**src/rtl/alu_result_bcd.sv**
```systemverilog
// rtl/alu_result_bcd.sv - signed ALU result to sign + packed BCD via sequential double-dabble
module alu_result_bcd #(
  parameter int WIDTH  = 6,
  parameter int DIGITS = 4
) (
  input  logic                  clk,
  input  logic                  rst,
  input  logic                  start,
  input  logic [2*WIDTH-1:0]    result,
  input  logic                  err_in,
  output logic                  busy,
  output logic                  done,
  output logic                  sign,
  output logic                  err,
  output logic [4*DIGITS-1:0]   bcd
);

  localparam int N  = 2 * WIDTH;
  localparam int BW = 4 * DIGITS;
  localparam int CW = $clog2(N + 1);

  typedef enum logic [1:0] {
    IDLE,
    SHIFT,
    FINISH
  } state_t;

  state_t          state;
  state_t          state_nxt;
  logic [N-1:0]    mag;
  logic [N-1:0]    mag_in;
  logic [BW-1:0]   scratch;
  logic [BW-1:0]   scratch_adj;
  logic [CW-1:0]   cnt;
  logic            sign_lat;
  logic            err_lat;

  // Magnitude of the incoming two's-complement value; the most-negative code maps onto itself
  // as an unsigned N-bit number, so no extra bit is needed.
  always_comb begin
    mag_in = result;
    if (result[N-1]) begin
      mag_in = (~result) + N'(1);
    end
  end

  // Add-3 correction applied to every BCD digit of 5 or more before each shift.
  always_comb begin
    scratch_adj = scratch;
    for (int d = 0; d < DIGITS; d++) begin
      if (scratch[4*d +: 4] >= 4'd5) begin
        scratch_adj[4*d +: 4] = scratch[4*d +: 4] + 4'd3;
      end
    end
  end

  // Next-state logic; busy is simply "not idle".
  always_comb begin
    state_nxt = state;
    busy      = (state != IDLE);
    case (state)
      IDLE: begin
        if (start) begin
          state_nxt = err_in ? FINISH : SHIFT;
        end
      end
      SHIFT: begin
        if (cnt == CW'(N - 1)) begin
          state_nxt = FINISH;
        end
      end
      FINISH: begin
        state_nxt = IDLE;
      end
      default: begin
        state_nxt = IDLE;
      end
    endcase
  end

  // State register.
  always_ff @(posedge clk) begin
    if (rst) begin
      state <= IDLE;
    end else begin
      state <= state_nxt;
    end
  end

  // Conversion datapath: capture on accept, shift one bit per edge, publish at FINISH.
  always_ff @(posedge clk) begin
    if (rst) begin
      mag      <= '0;
      scratch  <= '0;
      cnt      <= '0;
      sign_lat <= 1'b0;
      err_lat  <= 1'b0;
      done     <= 1'b0;
      sign     <= 1'b0;
      err      <= 1'b0;
      bcd      <= '0;
    end else begin
      done <= 1'b0;
      case (state)
        IDLE: begin
          if (start) begin
            sign_lat <= result[N-1];
            err_lat  <= err_in;
            mag      <= mag_in;
            scratch  <= '0;
            cnt      <= '0;
          end
        end
        SHIFT: begin
          scratch <= {scratch_adj[BW-2:0], mag[N-1]};
          mag     <= {mag[N-2:0], 1'b0};
          cnt     <= cnt + CW'(1);
        end
        FINISH: begin
          sign <= sign_lat;
          err  <= err_lat;
          bcd  <= err_lat ? '0 : scratch;
          done <= 1'b1;
        end
        default: begin
        end
      endcase
    end
  end

endmodule

```
**config.mk**
```make
export PLATFORM = ihp-sg13g2
export DESIGN_NAME = alu_result_bcd
export DESIGN_NICKNAME = d
export VERILOG_FILES = /design/src/rtl/alu_result_bcd.sv
export SDC_FILE = /design/constraint.sdc
export NUM_CORES = 1
export LEC_CHECK = 0
export BUFFER_PORTS_ARGS = -buffer_cell sg13g2_buf_4
export CAP_MARGIN = 20
export CORE_UTILIZATION = 25
export CTS_CLUSTER_DIAMETER = 40
export DETAILED_ROUTE_END_ITERATION = 6
export HOLD_SLACK_MARGIN = 0.08
export PLACE_DENSITY = 0.5
export SETUP_SLACK_MARGIN = 0.5
export SYNTH_ARGS = -nofsm -noshare
export SYNTH_HDL_FRONTEND = slang
export SYNTH_SLANG_ARGS = --single-unit
```
**constraint.sdc**
```tcl
create_clock -name clk -period 1.3 [get_ports clk]
set_clock_uncertainty 0.15 [all_clocks]
set_input_delay 0.13 -clock clk [delete_from_list [all_inputs] [get_ports clk]]
set_output_delay 0.13 -clock clk [all_outputs]
set_load 0.01 [all_outputs]
```
==> results.txt <==
The final reports fail on hold timing. The required time reported for the critical path endpoint is 1.21 ns. The initial utilization of the core area, before any placement, comes to 0.255. The critical path goes through buf_1, buf_2, nand2_2, buf_8, a221oi_1, a21oi_1, nor2_1. The placer congestion estimate came out at 0.504. The CTS clock-pin slew for the worst setup and hold paths is 0.03 ns. The top cell type's share of synthesized area came out at 0.507. The initial DRC count came out at 62. The CTS buffer count came out at 9. The count of buffer and inverter cells on the critical path is 3. The synthesized design spends more area on one cell type than any other, namely dfrbpq_1. The critical-path maximum fanout is 7. The number of instances in the synthesized netlist came out at 339. The synthesis warning total came out at 1. Across every metal layer, demand over resource in global routing totals 0.0431.

The max-capacitance violation count is 0. The worst setup path is captured at a flop. The max-fanout violation count came out at 0.

The final number of max-transition violations is 0. The net count reported at finish came out at 495. The root buffer cell chosen for the clock tree is buf_8. The worst setup path is launched from a flop. Of the cells placed in the final design, the portion with a size suffix greater than 1 is 0.246. Adding up every negative setup slack in the final design gives 0 ns. The measured slew at the worst slew-check pin came out at 0.197 ns. The power per cell area came out at 524 nW/um^2. The distinct cell type count after synthesis came out at 31. Before antenna repair, the detailed router went through 4 iterations. TritonCTS built the clock tree. The die covers 32700 um^2. The count of clock tree sinks is 55. Detailed routing inserted a total of 2654 vias.

The count of input and output buffers came out at 35. The sequential cell area fraction in the yosys report came out at 0.507. The via count of the first global-routing pass was 2676. The count of inserted antenna diode cells is 0. Setup repair after global routing could not meet its margin everywhere.

The detailed-route wire length per cell came out at 21.1 um. In the final layout, flip-flops and latches occupy 2700 um^2. The die width is 181 um. The area taken by multi-input logic gates is 2510 um^2. In the synthesized netlist the dominant register cell turns out to be dfrbpq_1. The depth of the CTS H-tree came out at 3.

The layout overhead on the synthesized area is 37.4%. The height of the die came out at 181 um. Final hold analysis gives a worst-case slack of -0.0188 ns. The post-route antenna net violation count is 0.

The sum of overflow across all layers after global routing came out at 0. In the finished design, the share of the clock period the worst path needs comes to 0.821. The number of hold violations in the final report came to 1. In this design, the largest share of critical-path delay is due to buffers and inverters.

The overall power of the completed layout came out at 3830 uW. By area the synthesized netlist is led by dfrbpq_1, a21oi_1, nand2_1. The row count is 38. The path class of the tightest hold or removal check is input pin to flop. Timing would allow up to 937 MHz. The critical path in this run is classified as flop to flop.

The number of antenna violations at the first check in global routing is 0. The final routed DRC violation total is 0. The via count normalized by instance count came out at 5.48.

Entering global routing, the biggest net connects 9 pins. Setup violations remaining at the end of the flow were counted as 0. The mean area per synthesized cell came out at 15.7 um^2. The source-to-sink clock delay at the later pin of the worst-skew pair came out at 0.18 ns. The maximum clock path buffer count is 2. The worst supply voltage drop on vdd came out at 6.88 mV. The wire length of the first global-routing pass came out at 16300 um. Among all stages on the critical path, the largest delay is contributed by dfrbpq_2. The half-perimeter wire length of the detailed placement result came out at 7230 um. The analysis attributes to cell leakage a power of 0.886 uW.

The worst endpoint data arrival time is 0.98 ns. The count of pins on the block boundary came out at 36. The final layout contains routed wiring with a total length of 10200 um. The max-slew headroom at the worst pin is 0.921. After filler insertion, the fill cell instance count of the layout stands at 1382. After synthesis the netlist holds a flip-flop and latch count of 55. The number of tap cells added at floorplan came out at 0.

The placeable core region came out at 20900 um^2. In this design, the stage delay of the slowest critical-path cell is 0.20 ns. The flow ran to the end, but the final reports show violations. The number of hold buffers added after CTS was 1. Summing every instance area after synthesis gives 5320 um^2. The minimum period implied by the final worst setup slack is 1.07 ns.
cell type report:
type                    count  share of cell area
inverters                  11             0.00919
flip-flops and latches     55               0.369
multi-input cells         249               0.344
clock buffers              15              0.0350
clock inverters             1            0.000745
tie cells                  55              0.0546
repair buffers             98               0.187
registers in the layout, indices dropped and copies added, names as in the netlist:
signal and cells:
sign 1, done 1, mag 12, sign_lat 1, cnt 4, state 2
err 1, err_lat 1, bcd 16, scratch 16
final timing paths:
kind	startpoint	end	slack, ns	depth (start not counted)
setup / recovery	state[0]	mag[2]	0.23	7
hold / removal	err_in	err_lat	-0.02	3
setup reg to reg	state[0]	mag[2]	0.23	7
hold reg to reg	bcd[15]	bcd[15]	0.15	2
cell families after synthesis:
family / after synthesis / synth area share
other cells: 1 / 0.00136
xor+xnor: 11 / 0.0300
simple gates: 146 / 0.243
mux: 1 / 0.00341
buf+inv: 34 / 0.0508
compound gates: 91 / 0.165
flops: 55 / 0.507
per-layer routing:
layer   global-route usage  vias up  routed length [um]
Metal2               0.105     1163                5610
Metal3              0.0712       34                4530
Metal5                   0        -                  11
Metal1                   -     1453                   -
Metal4                   0        4                  77
synthesized netlist by cell type, drive strengths merged (7+ instances only):
cell / instances
nand3b: 22
buf: 23
a22oi: 16
a21oi: 40
nor3: 11
nor2b: 7
nor2: 37
nand2: 48
xnor2: 9
inv: 11
o21ai: 30
dfrbpq: 55
cells in the final DEF, fill, tap and decap left out, types with 9 or more instances in the layout:
cell type	synthesis	layout
buf_2	7	11
a21oi_1	40	32
buf_8	1	31
xnor2_1	9	9
buf_1	13	33
nor2_1	36	31
inv_1	11	10
tiehi	1	55
buf_4	2	37
nand3b_1	22	22
a22oi_1	16	16
dfrbpq_1	55	53
o21ai_1	30	30
nand2_1	48	40
power breakdown:
group / internal (uW) / total [uW] / switching [uW]
clock: 565 / 1000 / 438
combinational: 238 / 453 / 215
sequential: 2350 / 2370 / 21.0
stage by stage:
step,area (um^2),instances,worst slack [ns],hold WS [ns],util
6_report,7310,484,0.232,-0.0188,0.350
5_1_grt,7310,484,0.161,-0.0322,0.350
4_1_cts,7020,475,0.267,-0.0159,0.336
3_5_place_dp,6320,439,0.0874,0.141,0.303
3_3_place_gp,6320,439,0.0833,0.140,0.303
2_1_floorplan,5880,393,0.249,0.0837,-
worst min-delay path: cells and delay by family:
family                 cells  cell delay (ns)
buffers and inverters      1             0.07
AOI/OAI and AO/OA          1             0.04
and+or+nand+nor            1             0.03
repair_timing:
action / in CTS / in global routing
pin swaps: 14 / 21
endpoints found under the setup margin: 56 / 56
endpoints found under the hold margin: 11 / 9
gates resized for setup: 50 / 34
setup buffers: 19 / 9
Note: power is estimated with default switching activity, not from simulation.
